This run uses the ASAP7 PDK with modified .lib files. The gates' delay, capacitance and power values were changed, so the results differ from those of the original ASAP7. The other PDK files (.lef, .gds, wire RC) are unchanged.

===== src/rtl/lif_sched_pkg.sv =====
// Shared types and constants for the LIF neuron scheduler.
// Optional feature macro: LIF_SCHED_REFRACTORY_EN (see lif_sched.sv).
package lif_sched_pkg;

  typedef enum logic [1:0] {
    IDLE = 2'd0,
    READ = 2'd1,
    CALC = 2'd2
  } state_t;

  localparam int LIF_WIDTH = 8;
  localparam int IDX_W     = 3;
  localparam int MEM_D     = 1 << IDX_W;

  localparam logic CFG_SEL_IEXT   = 1'b0;
  localparam logic CFG_SEL_THRESH = 1'b1;

  function automatic logic [3:0] popcount8(input logic [7:0] bits);
    logic [3:0] cnt;
    cnt = '0;
    for (int i = 0; i < 8; i++) begin
      cnt = cnt + {3'b000, bits[i]};
    end
    return cnt;
  endfunction

endpackage


===== src/rtl/lif_update_core.sv =====
// Combinational LIF step: leak, external drive, inhibition, clamp and threshold.
module lif_update_core #(
  parameter int WIDTH      = 8,
  parameter int LEAK_SHIFT = 3
) (
  input  logic [WIDTH-1:0] v,
  input  logic [WIDTH-1:0] i_ext,
  input  logic [WIDTH-1:0] thresh,
  input  logic [WIDTH+1:0] inh,
  output logic [WIDTH-1:0] v_nxt,
  output logic             spk
);

  localparam int SW = WIDTH + 2;

  logic [WIDTH-1:0] leak;
  logic [SW-1:0]    s;
  logic [WIDTH-1:0] s_clamp;

  assign leak = v >> LEAK_SHIFT;

  // Two guard bits hold the full signed range; the top bit flags a negative sum.
  always_comb begin
    s = {2'b00, v} - {2'b00, leak} + {2'b00, i_ext} - inh;
    if (s[SW-1]) begin
      s_clamp = '0;
    end else if (s[SW-2]) begin
      s_clamp = '1;
    end else begin
      s_clamp = s[WIDTH-1:0];
    end
    spk   = (s_clamp >= thresh);
    v_nxt = spk ? '0 : s_clamp;
  end

endmodule


===== src/rtl/lif_sched.sv =====
// Time-multiplexed LIF scheduler: one shared update core swept over all virtual neurons per tick.
// Define LIF_SCHED_REFRACTORY_EN to add per-neuron refractory counters.
module lif_sched
  import lif_sched_pkg::*;
#(
  parameter int NUM_NEURONS = 4,
  parameter int WIDTH       = LIF_WIDTH,
  parameter int LEAK_SHIFT  = 3,
  parameter int W_INH       = 4,
  parameter int REFRAC      = 2
) (
  input  logic                   clk,
  input  logic                   reset,
  input  logic                   tick,
  input  logic                   cfg_we,
  input  logic                   cfg_sel,
  input  logic [IDX_W-1:0]       cfg_addr,
  input  logic [WIDTH-1:0]       cfg_data,
  output logic                   cfg_ready,
  input  logic [IDX_W-1:0]       rd_addr,
  output logic [WIDTH-1:0]       rd_voltage,
  output logic [NUM_NEURONS-1:0] spike_vec,
  output logic                   done,
  output logic                   busy,
  output logic                   overrun
);

  localparam int N  = NUM_NEURONS;
  localparam int SW = WIDTH + 2;

  state_t state, state_nxt;

  logic [IDX_W-1:0] idx;
  logic [WIDTH-1:0] v_mem    [MEM_D];
  logic [WIDTH-1:0] iext_mem [MEM_D];
  logic [WIDTH-1:0] thr_mem  [MEM_D];
  logic [WIDTH-1:0] op_v, op_iext, op_thr;
  logic [N-1:0]     spk_nxt, spk_merge, bit_n, peer;
  logic [3:0]       peer_cnt;
  logic [SW-1:0]    inh;
  logic [WIDTH-1:0] core_v_nxt, v_wr;
  logic             core_spk, spk_wr;
  logic             last_idx, cfg_hit;

  assign busy      = (state != IDLE);
  assign cfg_ready = ~busy;
  assign last_idx  = (idx == IDX_W'(N - 1));
  assign cfg_hit   = cfg_we && !busy && ({1'b0, cfg_addr} < (IDX_W + 1)'(N));

  // Inhibition counts only peers that spiked in the previous completed step.
  assign bit_n    = N'(1) << idx;
  assign peer     = spike_vec & ~bit_n;
  assign peer_cnt = popcount8(8'(peer));
  assign inh      = SW'(W_INH) * SW'(peer_cnt);

  lif_update_core #(
    .WIDTH      (WIDTH),
    .LEAK_SHIFT (LEAK_SHIFT)
  ) u_core (
    .v      (op_v),
    .i_ext  (op_iext),
    .thresh (op_thr),
    .inh    (inh),
    .v_nxt  (core_v_nxt),
    .spk    (core_spk)
  );

`ifdef LIF_SCHED_REFRACTORY_EN
  localparam int RC_W = 4;
  localparam logic [RC_W-1:0] REFRAC_L = RC_W'(REFRAC);

  logic [RC_W-1:0] refrac_cnt [MEM_D];
  logic            refrac_active;

  assign refrac_active = (refrac_cnt[idx] != '0);

  always_comb begin
    v_wr   = core_v_nxt;
    spk_wr = core_spk;
    if (refrac_active) begin
      v_wr   = '0;
      spk_wr = 1'b0;
    end
  end

  always_ff @(posedge clk) begin
    if (reset) begin
      for (int i = 0; i < MEM_D; i++) begin
        refrac_cnt[i] <= '0;
      end
    end else if (state == CALC) begin
      if (refrac_active) begin
        refrac_cnt[idx] <= refrac_cnt[idx] - 1'b1;
      end else if (core_spk) begin
        refrac_cnt[idx] <= REFRAC_L;
      end
    end
  end
`else
  always_comb begin
    v_wr   = core_v_nxt;
    spk_wr = core_spk;
  end
`endif

  assign spk_merge = (spk_nxt & ~bit_n) | (spk_wr ? bit_n : '0);

  always_comb begin
    state_nxt = state;
    case (state)
      IDLE:    if (tick) state_nxt = READ;
      READ:    state_nxt = CALC;
      CALC:    state_nxt = last_idx ? IDLE : READ;
      default: state_nxt = IDLE;
    endcase
  end

  // Config writes are only taken in IDLE, so they never race the sweep's operand reads.
  always_ff @(posedge clk) begin
    if (reset) begin
      state      <= IDLE;
      idx        <= '0;
      op_v       <= '0;
      op_iext    <= '0;
      op_thr     <= '0;
      spk_nxt    <= '0;
      spike_vec  <= '0;
      done       <= 1'b0;
      overrun    <= 1'b0;
      rd_voltage <= '0;
      for (int i = 0; i < MEM_D; i++) begin
        v_mem[i]    <= '0;
        iext_mem[i] <= '0;
        thr_mem[i]  <= '0;
      end
    end else begin
      state      <= state_nxt;
      done       <= 1'b0;
      rd_voltage <= v_mem[rd_addr];
      if (tick && busy) begin
        overrun <= 1'b1;
      end
      if (cfg_hit) begin
        if (cfg_sel == CFG_SEL_THRESH) begin
          thr_mem[cfg_addr] <= cfg_data;
        end else begin
          iext_mem[cfg_addr] <= cfg_data;
        end
      end
      case (state)
        IDLE: begin
          if (tick) begin
            idx     <= '0;
            spk_nxt <= '0;
          end
        end
        READ: begin
          op_v    <= v_mem[idx];
          op_iext <= iext_mem[idx];
          op_thr  <= thr_mem[idx];
        end
        CALC: begin
          v_mem[idx] <= v_wr;
          spk_nxt    <= spk_merge;
          if (last_idx) begin
            spike_vec <= spk_merge;
            done      <= 1'b1;
          end else begin
            idx <= idx + 1'b1;
          end
        end
        default: ;
      endcase
    end
  end

endmodule

===== config.mk =====
export PLATFORM = asap7
export DESIGN_NAME = lif_sched
export DESIGN_NICKNAME = d
export VERILOG_FILES = /design/src/rtl/lif_sched_pkg.sv /design/src/rtl/lif_update_core.sv /design/src/rtl/lif_sched.sv
export SDC_FILE = /design/constraint.sdc
export NUM_CORES = 1
export LEC_CHECK = 0
export ABC_AREA = 1
export BC_NLDM_LIB_FILES = /design/modified/asap7sc7p5t_AO_RVT_FF_nldm_211120.lib /design/modified/asap7sc7p5t_INVBUF_RVT_FF_nldm_220122.lib /design/modified/asap7sc7p5t_OA_RVT_FF_nldm_211120.lib /design/modified/asap7sc7p5t_SIMPLE_RVT_FF_nldm_211120.lib /design/modified/asap7sc7p5t_SEQ_RVT_FF_nldm_220123.lib
export BUFFER_PORTS_ARGS = -buffer_cell BUFx2_ASAP7_75t_R
export CAP_MARGIN = 10
export CORE_ASPECT_RATIO = 1.75
export CORE_MARGIN = 1
export CORE_UTILIZATION = 35
export CORNER = BC
export CTS_CLUSTER_DIAMETER = 5
export DETAILED_ROUTE_END_ITERATION = 7
export PLACE_DENSITY = 0.6
export SYNTH_ARGS = -nofsm -noshare
export SYNTH_HDL_FRONTEND = slang
export SYNTH_SLANG_ARGS = --single-unit

===== constraint.sdc =====
# times in ps, capacitances in fF
create_clock -name clk -period 870 [get_ports clk]
set_input_delay 174 -clock clk [delete_from_list [all_inputs] [get_ports clk]]
set_output_delay 174 -clock clk [all_outputs]
set_load 5 [all_outputs]

===== asap7_excerpts/config.mk =====
# Some lines of asap7/config.mk
# The design's config.mk overrides what is set with ?=.
export DONT_USE_CELLS          = *x1p*_ASAP7* *xp*_ASAP7*
export DONT_USE_CELLS          += SDF* ICG*
export IO_PLACER_H             ?= M4
export IO_PLACER_V             ?= M5
export MIN_ROUTING_LAYER       ?= M2
export MIN_CLK_ROUTING_LAYER   ?= M4
export MAX_ROUTING_LAYER       ?= M7

===== asap7_excerpts/tech.lef =====
# Some lines of asap7/lef/asap7_tech_1x_201209.lef
LAYER M2
  TYPE ROUTING ;
  DIRECTION HORIZONTAL ;
  WIDTH 0.018 ;
  PITCH 0.045 0.036 ;
END M2
LAYER M3
  TYPE ROUTING ;
  DIRECTION VERTICAL ;
  PITCH 0.036 ;
  WIDTH 0.018 ;
END M3
LAYER M4
  TYPE ROUTING ;
  DIRECTION HORIZONTAL ;
  PITCH 0.048 ;
  WIDTH 0.024 ;
END M4
LAYER M5
  TYPE ROUTING ;
  DIRECTION VERTICAL ;
  PITCH 0.048 ;
  WIDTH 0.024 ;
END M5
LAYER M6
  TYPE ROUTING ;
  DIRECTION HORIZONTAL ;
  PITCH 0.064 ;
  WIDTH 0.032 ;
END M6
LAYER M7
  TYPE ROUTING ;
  DIRECTION VERTICAL ;
  PITCH 0.064 ;
  WIDTH 0.032 ;
  TYPE ROUTING ;
  DIRECTION VERTICAL ;
END M7
# Some lines of asap7/lef/asap7sc7p5t_28_R_1x_220121a.lef
SITE asap7sc7p5t
  CLASS CORE ;
  SIZE 0.054 BY 0.270 ;
END asap7sc7p5t

===== asap7_excerpts/setRC.tcl =====
# Some lines of asap7/setRC.tcl
# Resistance in kohm and capacitance in fF, per um of wire. Final timing uses extracted values instead.
set_layer_rc -layer M2 -resistance 4.62311E-02 -capacitance 1.84542E-01
set_layer_rc -layer M3 -resistance 3.63251E-02 -capacitance 1.53955E-01
set_layer_rc -layer M4 -resistance 2.03083E-02 -capacitance 1.89434E-01
set_layer_rc -layer M5 -resistance 1.93005E-02 -capacitance 1.71593E-01
set_layer_rc -layer M6 -resistance 1.18619E-02 -capacitance 1.76146E-01
set_layer_rc -layer M7 -resistance 1.25311E-02 -capacitance 1.47030E-01
set_wire_rc -signal -resistance 3.23151E-02 -capacitance 1.73323E-01
set_wire_rc -clock -resistance 5.13971E-02 -capacitance 1.44549E-01

===== asap7_excerpts/modified/cells.lib =====
/* Modified .lib (not the original ASAP7 values) */
/* Excerpt of the modified library that the flow read. Cells: for some kinds of gate, the type with
   the most instances after synthesis (run 1). Some cells of the worst setup path after layout (run
   1) are included. Delay tables are given for some arcs of that path, cut to the rows and columns
   near its slews and loads. Of an arc's conditions, only those that set its delay on the path are
   kept. Further tables are examples, with their first few index points only. Units and nominal
   conditions, the same in each file, are given once. Everything else is left out. */
/* /design/modified/asap7sc7p5t_AO_RVT_FF_nldm_211120.lib (modified) */
library (asap7sc7p5t_AO_RVT_FF_nldm_211120) {
  delay_model : table_lookup;
  capacitive_load_unit (1,ff);
  leakage_power_unit : "1pW";
  time_unit : "1ps";
  voltage_unit : "1V";
  nom_voltage : 0.77;
  lu_table_template (delay_template_7x7_x1) {
    variable_1 : input_net_transition;
    variable_2 : total_output_net_capacitance;
  }
  cell (AO22x1_ASAP7_75t_R) {
    area : 0.13122;
    leakage_power () {
      value : 86.9719;
    }
    pin (Y) {
      direction : output;
      function : "(A1 * A2) + (B1 * B2)";
    }
    pin (A1) {
      direction : input;
      capacitance : 0.498145;
    }
    pin (A2) {
      direction : input;
      capacitance : 0.541312;
    }
    pin (B1) {
      direction : input;
      capacitance : 0.527383;
    }
    pin (B2) {
      direction : input;
      capacitance : 0.559355;
    }
  }
  cell (AOI21x1_ASAP7_75t_R) {
    area : 0.11664;
    pin (Y) {
      direction : output;
      function : "(!A1 * !B) + (!A2 * !B)";
      timing () {
        related_pin : "A1";
        timing_sense : negative_unate;
        timing_type : combinational;
        cell_fall (delay_template_7x7_x1) {
          index_1 ("40, 80");
          index_2 ("0.72, 1.44, 2.88");
          values ( \
            "16.7962, 20.6294, 27.041", \
            "21.019, 25.9764, 34.1746" \
          );
        }
      }
    }
    pin (A1) {
      direction : input;
      capacitance : 1.48775;
    }
    pin (A2) {
      direction : input;
      capacitance : 1.30772;
    }
    pin (B) {
      direction : input;
      capacitance : 1.48994;
    }
  }
}
/* /design/modified/asap7sc7p5t_INVBUF_RVT_FF_nldm_220122.lib (modified) */
library (asap7sc7p5t_INVBUF_RVT_FF_nldm_211120) {
  lu_table_template (delay_template_7x7_x1) {
    variable_1 : input_net_transition;
    variable_2 : total_output_net_capacitance;
  }
  cell (BUFx2_ASAP7_75t_R) {
    area : 0.0729;
    leakage_power () {
      value : 89.588;
    }
    pin (Y) {
      direction : output;
      function : "A";
      timing () {
        related_pin : "A";
        timing_sense : positive_unate;
        timing_type : combinational;
        cell_rise (delay_template_7x7_x1) {
          index_1 ("5, 10");
          index_2 ("1.44, 2.88");
          values ( \
            "15.3996, 18.175", \
            "17.25, 20.0183" \
          );
        }
      }
    }
    pin (A) {
      direction : input;
      capacitance : 0.496256;
    }
  }
  cell (INVx11_ASAP7_75t_R) {
    area : 0.18954;
    pin (Y) {
      direction : output;
      function : "!A";
      timing () {
        related_pin : "A";
        timing_sense : negative_unate;
        timing_type : combinational;
        cell_rise (delay_template_7x7_x1) {
          index_1 ("20, 40");
          index_2 ("11.52, 23.04, 46.08");
          values ( \
            "16.5499, 22.5975, 32.3104", \
            "21.4853, 29.6689, 41.9651" \
          );
        }
      }
    }
    pin (A) {
      direction : input;
      capacitance : 6.96358;
    }
  }
  cell (INVx1_ASAP7_75t_R) {
    area : 0.04374;
    leakage_power () {
      value : 35.8778;
    }
    pin (Y) {
      direction : output;
      function : "!A";
    }
    pin (A) {
      direction : input;
      capacitance : 0.676879;
    }
  }
}
/* /design/modified/asap7sc7p5t_OA_RVT_FF_nldm_211120.lib (modified) */
library (asap7sc7p5t_OA_RVT_FF_nldm_211120) {
  lu_table_template (delay_template_7x7_x1) {
    variable_1 : input_net_transition;
    variable_2 : total_output_net_capacitance;
  }
  power_lut_template (power_template_7x7_x1) {
    variable_1 : input_transition_time;
    variable_2 : total_output_net_capacitance;
  }
  cell (OAI21x1_ASAP7_75t_R) {
    area : 0.11664;
    leakage_power () {
      value : 74.1754;
    }
    pin (Y) {
      direction : output;
      function : "(!A1 * !A2) + (!B)";
      timing () {
        related_pin : "A2";
        timing_sense : negative_unate;
        timing_type : combinational;
        cell_rise (delay_template_7x7_x1) {
          index_1 ("5, 10, 20, 40, 80");
          index_2 ("0.72, 1.44, 2.88");
          values ( \
            "8.91831, 11.1155, 15.4371", \
            "10.2924, 12.5208, 16.8616", \
            "12.4281, 14.9734, 19.6663", \
            "15.5254, 18.6337, 24.071", \
            "20.1561, 24.0062, 30.7147" \
          );
        }
      }
      internal_power () {
        related_pin : "B";
        when : "(!A1 * A2)";
        rise_power (power_template_7x7_x1) {
          index_1 ("5, 10, 20");
          index_2 ("0.72, 1.44");
          values ( \
            "0.452814, 0.46157", \
            "0.442324, 0.447608", \
            "0.44245, 0.446459" \
          );
        }
      }
    }
    pin (A1) {
      direction : input;
      capacitance : 1.37552;
    }
    pin (A2) {
      direction : input;
      capacitance : 1.1976;
    }
    pin (B) {
      direction : input;
      capacitance : 1.53057;
    }
  }
}
/* /design/modified/asap7sc7p5t_SIMPLE_RVT_FF_nldm_211120.lib (modified) */
library (asap7sc7p5t_SIMPLE_RVT_FF_nldm_250407) {
  lu_table_template (delay_template_7x7) {
    variable_1 : input_net_transition;
    variable_2 : total_output_net_capacitance;
  }
  power_lut_template (power_template_7x7) {
    variable_1 : input_transition_time;
    variable_2 : total_output_net_capacitance;
  }
  cell (AND2x2_ASAP7_75t_R) {
    area : 0.08748;
    cell_leakage_power : 65.8004;
    leakage_power () {
      value : 65.8004;
    }
    pin (Y) {
      direction : output;
      function : "(A * B)";
    }
    pin (A) {
      direction : input;
      capacitance : 0.486353;
    }
    pin (B) {
      direction : input;
      capacitance : 0.496229;
    }
  }
  cell (AND3x1_ASAP7_75t_R) {
    area : 0.08748;
    pin (Y) {
      direction : output;
      function : "(A * B * C)";
      timing () {
        related_pin : "A";
        timing_sense : positive_unate;
        timing_type : combinational;
        cell_rise (delay_template_7x7) {
          index_1 ("40, 80");
          index_2 ("2.88, 5.76");
          values ( \
            "37.1647, 47.1247", \
            "43.0371, 52.9662" \
          );
        }
      }
    }
    pin (A) {
      direction : input;
      capacitance : 0.561857;
    }
    pin (B) {
      direction : input;
      capacitance : 0.526704;
    }
    pin (C) {
      direction : input;
      capacitance : 0.555059;
    }
  }
  cell (FAx1_ASAP7_75t_R) {
    area : 0.20412;
    cell_leakage_power : 129.433;
    leakage_power () {
      value : 129.433;
    }
    pin (CON) {
      direction : output;
      function : "(!A * !B) + (!A * !CI) + (!B * !CI)";
      timing () {
        related_pin : "CI";
        timing_sense : negative_unate;
        timing_type : combinational;
        when : "(!A * B)";
        cell_rise (delay_template_7x7) {
          index_1 ("20, 40, 80");
          index_2 ("1.44, 2.88, 5.76");
          values ( \
            "32.3701, 43.6677, 65.9232", \
            "41.096, 53.0655, 75.3314", \
            "53.3574, 68.8492, 94.4096" \
          );
        }
      }
    }
    pin (SN) {
      direction : output;
      function : "(A * B * !CI) + (A * !B * CI) + (!A * B * CI) + (!A * !B * !CI)";
    }
    pin (A) {
      direction : input;
      capacitance : 2.6767;
    }
    pin (B) {
      direction : input;
      capacitance : 2.93699;
    }
    pin (CI) {
      direction : input;
      capacitance : 2.16319;
    }
  }
  cell (NAND2x1_ASAP7_75t_R) {
    area : 0.08748;
    cell_leakage_power : 46.7346;
    leakage_power () {
      value : 46.7346;
    }
    pin (Y) {
      direction : output;
      function : "(!A) + (!B)";
      internal_power () {
        related_pin : "B";
        rise_power (power_template_7x7) {
          index_1 ("5, 10, 20");
          index_2 ("0.72, 1.44, 2.88");
          values ( \
            "0.248632, 0.271836, 0.293066", \
            "0.226767, 0.246899, 0.270314", \
            "0.219037, 0.231081, 0.247237" \
          );
        }
      }
    }
    pin (A) {
      direction : input;
      capacitance : 1.26241;
    }
    pin (B) {
      direction : input;
      capacitance : 1.26424;
    }
  }
  cell (NAND2x2_ASAP7_75t_R) {
    area : 0.1458;
    pin (Y) {
      direction : output;
      function : "(!A) + (!B)";
      timing () {
        related_pin : "B";
        timing_sense : negative_unate;
        timing_type : combinational;
        cell_fall (delay_template_7x7) {
          index_1 ("20, 40");
          index_2 ("1.44, 2.88, 5.76, 11.52, 23.04");
          values ( \
            "7.66387, 10.1078, 13.9841, 20.1783, 31.9038", \
            "9.16517, 12.4305, 17.5801, 25.558, 38.0818" \
          );
        }
      }
    }
    pin (A) {
      direction : input;
      capacitance : 2.45594;
    }
    pin (B) {
      direction : input;
      capacitance : 2.59946;
    }
  }
  cell (NOR2x1_ASAP7_75t_R) {
    area : 0.08748;
    cell_leakage_power : 47.2491;
    leakage_power () {
      value : 47.2491;
    }
    pin (Y) {
      direction : output;
      function : "(!A * !B)";
      timing () {
        related_pin : "B";
        timing_sense : negative_unate;
        timing_type : combinational;
        cell_fall (delay_template_7x7) {
          index_1 ("10, 20, 40, 80");
          index_2 ("0.72, 1.44, 2.88, 5.76, 11.52");
          values ( \
            "8.37061, 10.7053, 14.8435, 22.8683, 38.6829", \
            "10.3961, 13.4833, 18.4202, 26.5633, 42.4348", \
            "13.1171, 17.1299, 23.6087, 33.6938, 50.0088", \
            "16.7167, 21.9963, 30.5131, 43.8742, 64.2603" \
          );
        }
      }
    }
    pin (A) {
      direction : input;
      capacitance : 1.06765;
    }
    pin (B) {
      direction : input;
      capacitance : 1.08211;
    }
  }
  cell (OR2x2_ASAP7_75t_R) {
    area : 0.08748;
    pin (Y) {
      direction : output;
      function : "(A) + (B)";
      timing () {
        related_pin : "A";
        timing_sense : positive_unate;
        timing_type : combinational;
        cell_rise (delay_template_7x7) {
          index_1 ("80, 160");
          index_2 ("1.44, 2.88");
          values ( \
            "35.3474, 38.4508", \
            "44.4772, 47.852" \
          );
        }
      }
    }
    pin (A) {
      direction : input;
      capacitance : 0.545413;
    }
    pin (B) {
      direction : input;
      capacitance : 0.54344;
    }
  }
  cell (OR4x1_ASAP7_75t_R) {
    area : 0.10206;
    cell_leakage_power : 91.5087;
    leakage_power () {
      value : 91.5087;
    }
    pin (Y) {
      direction : output;
      function : "(A) + (B) + (C) + (D)";
    }
    pin (A) {
      direction : input;
      capacitance : 0.624084;
    }
    pin (B) {
      direction : input;
      capacitance : 0.582963;
    }
    pin (C) {
      direction : input;
      capacitance : 0.581717;
    }
    pin (D) {
      direction : input;
      capacitance : 0.598921;
    }
  }
  cell (XOR2x2_ASAP7_75t_R) {
    area : 0.16038;
    cell_leakage_power : 140.371;
    leakage_power () {
      value : 140.371;
    }
    pin (Y) {
      direction : output;
      function : "(A * !B) + (!A * B)";
      timing () {
        related_pin : "A";
        timing_sense : non_unate;
        timing_type : combinational;
        cell_rise (delay_template_7x7) {
          index_1 ("20, 40, 80");
          index_2 ("5.76, 11.52");
          values ( \
            "41.9403, 51.6832", \
            "46.5402, 56.2718", \
            "53.354, 63.0901" \
          );
        }
      }
    }
    pin (A) {
      direction : input;
      capacitance : 1.05558;
    }
    pin (B) {
      direction : input;
      capacitance : 1.14664;
    }
  }
}
/* /design/modified/asap7sc7p5t_SEQ_RVT_FF_nldm_220123.lib (modified) */
library (asap7sc7p5t_SEQ_RVT_FF_nldm_220123) {
  lu_table_template (delay_template_7x7) {
    variable_1 : input_net_transition;
    variable_2 : total_output_net_capacitance;
  }
  power_lut_template (passive_power_template_7x1) {
    variable_1 : input_transition_time;
  }
  cell (DFFHQNx1_ASAP7_75t_R) {
    area : 0.2916;
    leakage_power () {
      value : 182.345;
    }
    pin (QN) {
      direction : output;
      function : "IQN";
      timing () {
        related_pin : "CLK";
        timing_sense : non_unate;
        timing_type : rising_edge;
        cell_fall (delay_template_7x7) {
          index_1 ("5, 10, 20");
          index_2 ("5.76, 11.52");
          values ( \
            "50.4255, 65.2031", \
            "51.954, 66.7169", \
            "54.6668, 69.46" \
          );
        }
      }
    }
    pin (CLK) {
      direction : input;
      capacitance : 0.52723;
      internal_power () {
        when : "(!D * !QN)";
        fall_power (passive_power_template_7x1) {
          index_1 ("5, 10, 20");
          values ( \
            "0.846728, 0.839893, 0.83381" \
          );
        }
      }
    }
    pin (D) {
      direction : input;
      capacitance : 0.627563;
    }
    ff (IQN,IQNN) {
      clocked_on : "CLK";
      next_state : "!D";
    }
  }
}

Results with the modified .lib:
== Word level (Yosys, flattened, before mapping) ==
Memory sizes are Yosys's and may differ from the RTL's. A register that Yosys moved wholly into a read port is not among the register bits.
Index checks and enable logic that the tools add are counted.
Storage, ports and cells
  register bits: 15
  RAM bits: 192
  input bits: 19
  output and inout bits: 16
  logic and storage cells: 79
  memories kept: 3
Cells by class
  $add $sub $neg: 7
  $lt $le $gt $ge: 2
  equal/unequal tests: 5
  shift-type cells: 1
  muxes and demuxes: 35
  bitwise logic cells: 6
  reductions and logical operators: 14
Memory list
  iext_mem: depth 8, bits a word 8, read ports 1, clocked after Yosys merged registers in 1, write ports 8, RTL line lif_sched.sv:35  | logic [WIDTH-1:0] iext_mem [MEM_D];
  thr_mem: depth 8, bits a word 8, read ports 1, clocked after Yosys merged registers in 1, write ports 8, RTL line lif_sched.sv:36  | logic [WIDTH-1:0] thr_mem [MEM_D];
  v_mem: depth 8, bits a word 8, read ports 2, clocked after Yosys merged registers in 2, write ports 8, RTL line lif_sched.sv:34  | logic [WIDTH-1:0] v_mem [MEM_D];
Operators by type and width (count)
  $mux W8: 6
  $reduce_or A8 Y1: 3
  $mux W1: 18
  $mux W3: 5
  $add A10 B8 Y10: 1
  $sub A10 B6 Y10: 1
  $sub A8 B5 Y9: 1
  $and A4 B4 Y4: 2
  $ge A8 B8 Y1: 1
  $mux W4: 2
  $pmux W4 S2: 1
  $pmux W2 S3: 1
  $pmux W3 S2: 1
  $add A3 B1 Y4: 1
  $ne A2 B2 Y1 const B: 2
  $not A4 Y4: 1
  $or A4 B4 Y4: 1
  $reduce_and A2 Y1: 2
  $reduce_bool A2 Y1: 2
  $shl A1 B3 Y4 const A: 1
  $add A2 B1 Y3: 1
  $add A3 B1 Y3 const B: 1
  $eq A3 B2 Y1 const B: 1
  $logic_and A1 B1 Y1: 3
  10 further kinds: 11

== Depth between registers and ports, before layout ==
Gate-level depths: netlist (run 1).
  word-level depth: 13
  gate-level depth with buffers: 27
  depth with buffers taken out: 26

== Cells and area by module ==
From an unflattened synthesis (run 1), not the netlist that was laid out.
Unflattened totals
  cell total of the unflattened synthesis: 1184
  area total of the unflattened synthesis: 158.339 µm²
By module, submodules not included
  lif_sched: times used 1, cells an instance 990, area each 136.848 µm², seq. area each 50.738 µm²
  lif_update_core: times used 1, cells an instance 194, area each 21.491 µm², seq. area each 0.000 µm²

== Worst setup path after synthesis (run 1) ==
Ideal clock, no wire load.
  path kind: register to register
  from: register idx[0]
  to: memory v_mem[1][3]
  setup time: 12.7 ps
  arrival time: 774.0 ps
  required time: 857.3 ps
  path slack: 83.4 ps
  cell stages (with the launch flop): 25
  buffers on the path: 1
  period minus slack after synthesis: 786.6 ps
  path through: DFFHQNx1 > BUFx2 > INVx1 > AND3x1 > NOR2x1 > FAx1 > OR4x1 > NAND2x1 > FAx1 > FAx1 > AOI21x1 > OAI21x1 > NAND2x1 > OAI21x1 > XOR2x2 > NAND2x2 > NAND2x2 > XOR2x2 > NAND2x1 > NOR2x1 > NAND2x1 > NAND2x2 > INVx11 > NAND2x2 > OAI21x1
RTL lines
  start: declaration: RTL line lif_sched.sv:33  | logic [IDX_W-1:0] idx;
  start signal: assignment: RTL line lif_sched.sv:169  | idx <= idx + 1'b1;
  end: declaration: RTL line lif_sched.sv:34

== Use of the excerpt's cells after synthesis (run 1) ==
Cells by type
  INVx1: count 200, area of all instances 8.748 µm²
  DFFHQNx1: count 174, area of all instances 50.738 µm²
  NAND2x1: count 140, area of all instances 12.247 µm²
  OAI21x1: count 104, area of all instances 12.131 µm²
  BUFx2: count 68, area of all instances 4.957 µm²
  AO22x1: count 64, area of all instances 8.398 µm²
  NOR2x1: count 28, area of all instances 2.449 µm²
  AOI21x1: count 22, area of all instances 2.566 µm²
  AND2x2: count 22, area of all instances 1.925 µm²
  NAND2x2: count 17, area of all instances 2.479 µm²
  AND3x1: count 16, area of all instances 1.400 µm²
  XOR2x2: count 12, area of all instances 1.925 µm²
  FAx1: count 9, area of all instances 1.837 µm²
  OR4x1: count 5, area of all instances 0.510 µm²
  OR2x2: count 4, area of all instances 0.350 µm²
  INVx11: count 1, area of all instances 0.190 µm²
  types not in the excerpt (20): count 204, area of all instances 24.115 µm²
  all cells: count 1090, area of all instances 136.965 µm²

== Slew, load and delay along the final worst setup path (run 1) ==
Extracted parasitics: loads include the wires, and delays are computed at the effective capacitance, not at the whole load.
Start of the path
  path kind: register to register
  launch clock arrival: 71.7 ps
Arc by arc
  DFFHQNx1: arc CLK to QN, edges rise to fall, wire delay to the input 0.0 ps, input slew 12.9 ps, fanout 9, load 7.31 fF, cell delay 56.5 ps
  INVx1: arc A to Y, edges fall to rise, wire delay to the input 0.1 ps, input slew 47.3 ps, fanout 3, load 3.22 fF, cell delay 37.3 ps
  AND3x1: arc A to Y, edges rise to rise, wire delay to the input 0.1 ps, input slew 47.2 ps, fanout 3, load 3.37 fF, cell delay 39.8 ps
  NOR2x1: arc B to Y, edges rise to fall, wire delay to the input 0.2 ps, input slew 31.3 ps, fanout 1, load 3.02 fF, cell delay 21.7 ps
  FAx1: arc B to SN, edges fall to fall, wire delay to the input 0.2 ps, input slew 26.5 ps, fanout 3, load 3.47 fF, cell delay 98.1 ps
  XOR2x2: arc B to Y, edges fall to rise, wire delay to the input 0.3 ps, input slew 105.8 ps, fanout 1, load 4.06 fF, cell delay 56.1 ps
  FAx1: arc B to CON, edges rise to fall, wire delay to the input 1.1 ps, input slew 23.0 ps, fanout 3, load 2.35 fF, cell delay 35.7 ps
  FAx1: arc CON to SN, edges fall to rise, wire delay to the input 0.0 ps, input slew 71.5 ps, fanout 2, load 1.92 fF, cell delay 43.3 ps
  OR2x2: arc A to Y, edges rise to rise, wire delay to the input 0.1 ps, input slew 85.6 ps, fanout 2, load 1.57 fF, cell delay 36.2 ps
  INVx1: arc A to Y, edges rise to fall, wire delay to the input 0.1 ps, input slew 12.7 ps, fanout 1, load 2.21 fF, cell delay 16.3 ps
  FAx1: arc CI to CON, edges fall to rise, wire delay to the input 0.1 ps, input slew 22.0 ps, fanout 2, load 2.78 fF, cell delay 43.7 ps
  AOI21x1: arc A1 to Y, edges rise to fall, wire delay to the input 0.1 ps, input slew 74.5 ps, fanout 1, load 1.44 fF, cell delay 25.2 ps
  [... 2 more ...]
  OAI21x1: arc A2 to Y, edges fall to rise, wire delay to the input 0.1 ps, input slew 13.0 ps, fanout 2, load 2.51 fF, cell delay 16.5 ps
  XOR2x2: arc A to Y, edges rise to rise, wire delay to the input 0.2 ps, input slew 24.6 ps, fanout 3, load 6.80 fF, cell delay 44.6 ps
  NAND2x2: arc B to Y, edges rise to fall, wire delay to the input 0.3 ps, input slew 30.8 ps, fanout 1, load 2.64 fF, cell delay 10.8 ps
  NAND2x2: arc B to Y, edges fall to rise, wire delay to the input 0.2 ps, input slew 14.2 ps, fanout 3, load 3.71 fF, cell delay 12.4 ps
  XOR2x2: arc A to Y, edges rise to fall, wire delay to the input 0.3 ps, input slew 27.0 ps, fanout 1, load 1.24 fF, cell delay 30.2 ps
  NAND2x1: arc A to Y, edges fall to rise, wire delay to the input 0.0 ps, input slew 10.3 ps, fanout 1, load 1.21 fF, cell delay 10.8 ps
  NOR2x1: arc B to Y, edges rise to fall, wire delay to the input 0.1 ps, input slew 13.8 ps, fanout 1, load 1.43 fF, cell delay 11.6 ps
  NAND2x1: arc A to Y, edges fall to rise, wire delay to the input 0.2 ps, input slew 14.8 ps, fanout 1, load 2.64 fF, cell delay 16.2 ps
  NAND2x2: arc B to Y, edges rise to fall, wire delay to the input 0.2 ps, input slew 21.9 ps, fanout 5, load 12.07 fF, cell delay 20.7 ps
  INVx11: arc A to Y, edges fall to rise, wire delay to the input 0.9 ps, input slew 33.9 ps, fanout 8, load 23.75 fF, cell delay 26.7 ps
  NAND2x2: arc B to Y, edges rise to fall, wire delay to the input 4.0 ps, input slew 38.8 ps, fanout 8, load 11.18 fF, cell delay 23.9 ps
  OAI21x1: arc A2 to Y, edges fall to rise, wire delay to the input 2.1 ps, input slew 36.6 ps, fanout 1, load 0.74 fF, cell delay 15.1 ps
At the end point
  arrival time: 873.1 ps
  required time: 921.7 ps
  path slack: 48.6 ps

Results with the modified .lib:
==> flow_summary.yaml, run 1 <==
run_status:
  outcome: "completed"
logic_synthesis:
  syn_nets: 1118
  syn_area_um2: 137
  synth.avg_cell_area_um2: 0.126
  synth.ff_latch_count: 174
  ys_seq_area_share_pct: 37.0
  postSynthCellCount: 1090
  yosys_warnings: 1
  synth.distinct_cells: 36
cells_and_area:
  drive_gt1_share_pct: 20.1
  nets: 1107
  syn_to_final_growth_pct: 7.90
  layout.cells.non_filler: 1284
  num_antenna_cells: 0
  final_cell_mix: "200 x INVx1_ASAP7_75t_R, 174 x DFFHQNx1_ASAP7_75t_R, 140 x NAND2x1_ASAP7_75t_R, 104 x OAI21x1_ASAP7_75t_R"
  layout_commonest_cell: "INVx1_ASAP7_75t_R"
  fillers: 1953
drt:
  detail_route.wirelength_um: 3020
  drt_iter0_drc: 219
  wirelength_m2_um: 1070
  detail_routed_via_count_per_cell: 7.05
  m3_wirelength_um: 1740
  m4RoutedLength_um: 169
  drt.antenna.violating_nets: 0
  firstDrtPassIters: 4
  detailroute.via_count: 9057
  wl_per_cell_um: 2.35
  drc: 0
clock_network:
  postCtsResizedCells: 0
  clkLatencyLatePin_ps: 72
  clock_tree_from_tritoncts: "built"
  cts_buffers: 17
  cts_max_path_buffers: 2
  worst_setup_hold_path_clk_slew_ps: 13
  cts.root.buffer_cell: "BUFx8_ASAP7_75t_R"
  ctsHtreeMaxLevel: 4
  tritoncts_num_sinks: 174
setup_path:
  worst_setup_path_start_kind: "flop"
  timing.critical_path.fanout_max: 9
  endpoint_kind: "flop"
  worstPathArrival_ps: 873
  timing_worst_setup_path_type: "reg -> reg"
  critical_path_required_ps: 922
pwr:
  power_per_cell_area_nw_per_um2: 4820
  p_leak_nw: 96.0
  final_power_uw: 712
  ir_worst_vdd_mv: 1.90
die:
  design.core.area_um2: 386
  floorplan.die.width_um: 17.0
  fp-row-count: 96
  die_area_um2: 478
  die_height_um: 28.2
  floorplan.initialDensity_pct: 35.5
  ioPinCount: 35
placement:
  hpwl_after_detailed_placement_um: 2130
  placed_cells_incl_taps: 1248
  buffer_ports.inserted: 34
  post_placement_setup_slack_ps: -1.66
  routabilityCongestion: 0.590
flow_run:
  timing.max_cap.violations: 0
sta:
  hold_viol: 0
  min_period_ps: 821
  max_slew.worst_pin.slew_ps: 227
  finalSetupViolations: 0
  rsz0062_at_grt: "false"
  postLayoutSetupSlackWorst_ps: 48.6
  max_clock_freq_ghz: 1.22
  timing.final.crit_share_pct: 94.4
  fin_hold_ws_ps: 53.7
  fin_skew_ps: 8.32
  slew_viol_final: 0
  timing.slew.headroom_pct: 28.9
global_routing:
  grt_remaining_overflow: 0
  pin_count_of_the_biggest_net_entering_global_routing: 38
  grt_first_pass_wirelength_um: 4630
  globalRouteTotalUtil_pct: 7.90
  number_of_global_route_vias_before_repair: 8342
hold_path:
  hp-class: "reg -> reg"
[report_power, final]
part           leakage (nW)  internal, mW  switching, mW
Sequential             34.7         0.353        0.00134
Combinational          53.8        0.0138         0.0433
Clock                  7.56         0.161          0.140
[cells by family (layout without fill, tap and decap cells)]
group                    count (synthesis)  in the layout  synth area share, %
flip-flops                             174            174                 37.0
AO/OA/AOI/OAI                          356            356                 30.4
XOR/XNOR                                21             21                 2.49
AND/OR/NAND/NOR                        247            247                 17.5
adder cells (fa/ha/maj)                  9              9                 1.34
buffers and inverters                  283            285                 11.3
[metal layers]
layer / vias up / GRT usage, % / part of all wire (%)
M7: - / 0 / 0
M3: 329 / 18.6 / 58
M6: 0 / 0 / 0
M5: 0 / 1.57 / 1.4
M2: 5107 / 16.0 / 35
M4: 28 / 1.61 / 5.6
M1: 3593 / - / -
[state kept, by name (all words and copies together) (netlist names), 2 cells and up]
signal      cells
spike_vec       4
iext_mem       32
op_iext         8
state           2
thr_mem        32
idx             3
rd_voltage      8
op_thr          8
op_v            8
spk_nxt         3
v_mem          64
[final cells by class]
class | instances | area [um2] | share of cell area (%)
clock buffers | 20 | 6.27 | 4.24
clock inverters | 12 | 1.40 | 0.947
inverters | 209 | 9.58 | 6.48
multi-input cells | 633 | 70.8 | 47.9
flip-flops and latches | 174 | 50.7 | 34.3
well taps | 192 | 5.60 | 3.79
repair buffers | 44 | 3.41 | 2.31
[critical path: stages (launching register included)]
cell                  delay, ps
DFFHQNx1_ASAP7_75t_R         56
INVx1_ASAP7_75t_R            37
AND3x1_ASAP7_75t_R           40
NOR2x1_ASAP7_75t_R           22
FAx1_ASAP7_75t_R             98
XOR2x2_ASAP7_75t_R           56
FAx1_ASAP7_75t_R             79
OR2x2_ASAP7_75t_R            36
INVx1_ASAP7_75t_R            16
FAx1_ASAP7_75t_R             44
AOI21x1_ASAP7_75t_R          25
OAI21x1_ASAP7_75t_R          29
NAND2x1_ASAP7_75t_R          11
OAI21x1_ASAP7_75t_R          16
XOR2x2_ASAP7_75t_R           45
NAND2x2_ASAP7_75t_R          11
NAND2x2_ASAP7_75t_R          12
XOR2x2_ASAP7_75t_R           30
NAND2x1_ASAP7_75t_R          11
NOR2x1_ASAP7_75t_R           12
NAND2x1_ASAP7_75t_R          16
NAND2x2_ASAP7_75t_R          21
INVx11_ASAP7_75t_R           27
NAND2x2_ASAP7_75t_R          24
OAI21x1_ASAP7_75t_R          15
[synthesized netlist by cell type]
master	number	area (um2)
XNOR2x2_ASAP7_75t_R	6	0.962
AO22x1_ASAP7_75t_R	64	8.40
INVx1_ASAP7_75t_R	200	8.75
AOI21x1_ASAP7_75t_R	22	2.57
BUFx5_ASAP7_75t_R	1	0.117
INVx3_ASAP7_75t_R	2	0.146
OA22x2_ASAP7_75t_R	1	0.146
OA211x2_ASAP7_75t_R	33	3.85
NAND2x1_ASAP7_75t_R	140	12.2
OR4x1_ASAP7_75t_R	5	0.510
DFFHQNx1_ASAP7_75t_R	174	50.7
OA21x2_ASAP7_75t_R	38	3.88
OR3x1_ASAP7_75t_R	1	0.0875
XOR2x2_ASAP7_75t_R	12	1.92
BUFx12f_ASAP7_75t_R	1	0.262
XOR2x1_ASAP7_75t_R	3	0.525
BUFx6f_ASAP7_75t_R	3	0.437
NOR2x1_ASAP7_75t_R	28	2.45
AO21x1_ASAP7_75t_R	21	1.84
FAx1_ASAP7_75t_R	9	1.84
INVx11_ASAP7_75t_R	1	0.190
OAI21x1_ASAP7_75t_R	104	12.1
OR2x2_ASAP7_75t_R	4	0.350
INVx2_ASAP7_75t_R	3	0.175
BUFx3_ASAP7_75t_R	1	0.0875
NAND3x1_ASAP7_75t_R	12	1.92
BUFx2_ASAP7_75t_R	68	4.96
NAND3x2_ASAP7_75t_R	2	0.583
AO32x1_ASAP7_75t_R	64	7.46
AND3x1_ASAP7_75t_R	16	1.40
AOI22x1_ASAP7_75t_R	1	0.146
INVx4_ASAP7_75t_R	2	0.175
INVx8_ASAP7_75t_R	1	0.146
AND2x2_ASAP7_75t_R	22	1.92
AO221x1_ASAP7_75t_R	8	1.17
NAND2x2_ASAP7_75t_R	17	2.48
[metrics by stage]
step	area [um2]	setup TNS [ps]	util [%]
after floorplan	137	0	-
after global placement	140	0	36.2
after detailed placement	140	-6.76	36.2
after CTS	147	0	38.2
after global routing	148	0	38.3
final	148	0	38.3
[path summary, 6_finish.rpt]
| path | startpoint | endpoint | slack, ps | depth (start not counted) |
|---|---|---|---|---|
| worst min register to register | thr_mem[2][4]$_SDFFCE_PN0P_ | thr_mem[2][4]$_SDFFCE_PN0P_ | 54 | 2 |
| worst max-delay path | idx[0]$_SDFFE_PP0P_ | v_mem[3][4]$_SDFFCE_PN0P_ | 49 | 24 |
| worst min-delay path | thr_mem[2][4]$_SDFFCE_PN0P_ | thr_mem[2][4]$_SDFFCE_PN0P_ | 54 | 2 |
| worst max register to register | idx[0]$_SDFFE_PP0P_ | v_mem[3][4]$_SDFFCE_PN0P_ | 49 | 24 |
[repair_timing]
item	in CTS	in global routing
setup buffers	1	3
gates cloned	0	0
hold buffers	0	0
pin swaps	1	2
setup endpoints to repair	64	64
(Power assumes the default switching activity.)
==> inputs of run 2 (changes only) <==
Settings changed: ABC_AREA 1 to not set.
Results with the modified .lib:
==> flow_summary.yaml, run 2 <==
die:
  floorplan.die.width_um: 17.3
  ioPinCount: 35
  floorplan.initialDensity_pct: 35.2
  die_area_um2: 499
  die_height_um: 28.8
  fp-row-count: 99
  design.core.area_um2: 408
setup_path:
  timing.critical_path.slowest_stage_cell: "FAx1_ASAP7_75t_R"
  crit_path_max_delay_family: "simple AND/OR/NAND/NOR gates"
  worst_path_largest_cell_delay_ps: 64
  timing_worst_setup_path_type: "reg -> reg"
  critical_path_required_ps: 933
  cp_num_buf_inv: 3
  worstPathArrival_ps: 908
  endpoint_kind: "flop"
  worst_setup_path_start_kind: "flop"
  crit_path_cell_trace: "AND3x1, NOR2x1, FAx1, BUFx3, OR3x1, AND2x2, FAx1, INVx1, AND2x2, FAx1, MAJx2, MAJx2, AND3x1, AOI21x1, AND3x1, OA21x2, XOR2x2, AND5x1, AOI211x1, BUFx4, AO32x1"
  timing.critical_path.fanout_max: 43
cells_and_area:
  layout_commonest_cell: "INVx1_ASAP7_75t_R"
  most_flops_register: "v_mem"
  layout.cells.non_filler: 1393
  drive_gt1_share_pct: 32.6
  num_antenna_cells: 0
  largest_registers: "v_mem (64), iext_mem (32), thr_mem (32)"
  nets: 1210
  fillers: 2028
  syn_to_final_growth_pct: 6.89
  largest_register_ffs: 64
  final_core_utilization_pct: 37.6
  final_cell_mix: "188 x INVx1_ASAP7_75t_R, 173 x DFFHQNx1_ASAP7_75t_R, 127 x OA211x2_ASAP7_75t_R, 108 x NAND2x1_ASAP7_75t_R, 78 x OR3x1_ASAP7_75t_R"
pwr:
  p_leak_nw: 108
  final_power_uw: 925
  ir_worst_vdd_mv: 3.09
  power_per_cell_area_nw_per_um2: 6020
run_status:
  outcome: "complete, but fails checks"
  violations: "slew limit"
clock_network:
  cts_max_path_buffers: 2
  ctsHtreeMaxLevel: 4
  tritoncts_num_sinks: 174
  cts.root.buffer_cell: "BUFx8_ASAP7_75t_R"
  clock_tree_from_tritoncts: "built"
  clkLatencyLatePin_ps: 75
  cts_hold_buffers: 0
  cts_buffers: 17
  worst_setup_hold_path_clk_slew_ps: 14
sta:
  slew_viol_final: 31
  timing.final.crit_share_pct: 97.1
  max_clock_freq_ghz: 1.18
  setup_total_negative_slack_ps: 0
  fin_skew_ps: 11.3
  max_slew.worst_pin.slew_ps: 338
  timing.slew.headroom_pct: -5.64
  rsz0062_at_grt: "false"
  hold_viol: 0
  min_period_ps: 845
  finalSetupViolations: 0
  postLayoutSetupSlackWorst_ps: 25.2
logic_synthesis:
  synth_area_leader_cell: "DFFHQNx1_ASAP7_75t_R"
  ys_seq_area_share_pct: 35.3
  asyncSetResetFlopFracSynth_pct: 0
  synth_flop_cell: "DFFHQNx1_ASAP7_75t_R"
  syn_nets: 1234
  yosys_warnings: 1
  synthMostInstantiatedCell: "INVx1_ASAP7_75t_R"
  synth.distinct_cells: 41
  synth.avg_cell_area_um2: 0.119
  synthTopCellsByCount: "189 x INVx1_ASAP7_75t_R, 174 x DFFHQNx1_ASAP7_75t_R, 127 x OA211x2_ASAP7_75t_R"
  syn_area_um2: 144
  synth.ff_latch_count: 174
  synth.area.top_cells: "DFFHQNx1_ASAP7_75t_R 35%, OA211x2_ASAP7_75t_R 10%, NAND2x1_ASAP7_75t_R 6.6%, INVx1_ASAP7_75t_R 5.7%, AO32x1_ASAP7_75t_R 5.4%"
  postSynthCellCount: 1206
  portion_of_synthesized_cell_area_occupied_by_the_leading_cell_type_pct: 35.3
placement:
  buffer_ports.inserted: 34
  routabilityCongestion: 0.564
  placed_cells_incl_taps: 1355
  hpwl_after_detailed_placement_um: 2320
  post_placement_setup_slack_ps: -18.4
flow_run:
  timing.max_cap.violations: 0
global_routing:
  grt_first_pass_wirelength_um: 4990
  number_of_global_route_vias_before_repair: 9221
  pin_count_of_the_biggest_net_entering_global_routing: 118
  grt_remaining_overflow: 0
  globalRouteTotalUtil_pct: 8.01
drt:
  wl_per_cell_um: 2.37
  drt_iter0_drc: 231
  drc: 0
  drt.antenna.violating_nets: 0
  firstDrtPassIters: 5
  detailroute.via_count: 10100
  detail_routed_via_count_per_cell: 7.28
  detail_route.wirelength_um: 3300
hold_path:
  hp-class: "reg -> reg"
## run 2: cell count changes after synthesis, moves of 11 or more
cell / before / now
AND2x2_ASAP7_75t_R: 22 / 71
AO21x1_ASAP7_75t_R: 21 / 66
AO22x1_ASAP7_75t_R: 64 / 1
AOI21x1_ASAP7_75t_R: 22 / 3
BUFx2_ASAP7_75t_R: 68 / 95
INVx1_ASAP7_75t_R: 200 / 189
NAND2x1_ASAP7_75t_R: 140 / 108
NAND2x2_ASAP7_75t_R: 17 / 0
NAND3x1_ASAP7_75t_R: 12 / 0
OA211x2_ASAP7_75t_R: 33 / 127
OA21x2_ASAP7_75t_R: 38 / 54
OAI21x1_ASAP7_75t_R: 104 / 27
OR3x1_ASAP7_75t_R: 1 / 78
## run 2: logic make-up (layout without fill, tap and decap cells)
family,Yosys count,count (layout),synth area share (%)
AOI/OAI and AO/OA,357,357,27.5
xor gates and xnor gates,26,26,2.94
adders and majority gates,17,17,2.01
buffers and inverters,296,285,11.6
DFF,174,174,35.3
and+or+nand+nor,336,336,20.6
## run 2: worst paths after layout
| check | start | endpoint | slack [ps] | cells past startpoint |
|---|---|---|---|---|
| setup / recovery | idx[1]$_SDFFE_PP0P_ | v_mem[6][1]$_SDFFCE_PN0P_ | 25 | 21 |
| hold / removal | spk_nxt[1]$_SDFFE_PP0P_ | spk_nxt[1]$_SDFFE_PP0P_ | 38 | 1 |
| setup reg to reg | idx[1]$_SDFFE_PP0P_ | v_mem[6][1]$_SDFFCE_PN0P_ | 25 | 21 |
| hold reg to reg | spk_nxt[1]$_SDFFE_PP0P_ | spk_nxt[1]$_SDFFE_PP0P_ | 38 | 1 |
## run 2: layout make-up
type | instances | area [um2] | share of cell area [%]
multi-input cells | 736 | 76.4 | 49.7
flip-flops and latches | 174 | 50.8 | 33.0
inverters | 191 | 8.43 | 5.48
clock buffers | 21 | 6.20 | 4.03
well taps | 198 | 5.77 | 3.76
repair buffers | 62 | 5.00 | 3.25
clock inverters | 11 | 1.15 | 0.749
## run 2: report_power, final
| part | switching [mW] | internal, mW | total [mW] |
|---|---|---|---|
| clock network | 0.135 | 0.156 | 0.291 |
| registers | 0.00367 | 0.358 | 0.361 |
| logic | 0.175 | 0.0987 | 0.273 |
## run 2: metrics by stage
| stage | hold slack (ps) | cell area [um2] |
|---|---|---|
| after floorplan | 36.4 | 144 |
| after global placement | 37.6 | 146 |
| after detailed placement | 37.3 | 146 |
| after CTS | 38.1 | 153 |
| after global routing | 38.9 | 154 |
| final | 38.0 | 154 |
## run 2: layer usage
metal  vias to the layer above  wire (um)  GRT usage, %  part of all wire, %
M3                         376       1990          20.1                   60
M7                           -          0             0                    0
M2                        5689       1100          14.8                   33
M5                           0         41          1.62                  1.2
M6                           0          0             0                    0
M4                          31        164          1.54                  5.0
M1                        4044          -             -                    -
## run 2: worst reg2reg max path: stages, from the launching register on
cell	delay, ps
DFFHQNx3_ASAP7_75t_R	63
AND3x1_ASAP7_75t_R	41
NOR2x1_ASAP7_75t_R	24
FAx1_ASAP7_75t_R	64
BUFx3_ASAP7_75t_R	25
OR3x1_ASAP7_75t_R	32
AND2x2_ASAP7_75t_R	28
FAx1_ASAP7_75t_R	58
INVx1_ASAP7_75t_R	27
AND2x2_ASAP7_75t_R	27
FAx1_ASAP7_75t_R	33
MAJx2_ASAP7_75t_R	45
MAJx2_ASAP7_75t_R	40
AND3x1_ASAP7_75t_R	23
AOI21x1_ASAP7_75t_R	16
AND3x1_ASAP7_75t_R	47
OA21x2_ASAP7_75t_R	44
XOR2x2_ASAP7_75t_R	37
AND5x1_ASAP7_75t_R	38
AOI211x1_ASAP7_75t_R	16
BUFx4_ASAP7_75t_R	52
AO32x1_ASAP7_75t_R	56
## run 2: timing repair
item / CTS / global route
setup buffers: 2 / 4
gates resized for setup: 0 / 1
gates cloned: 0 / 0
pin swaps: 1 / 3
setup endpoints to repair: 61 / 61
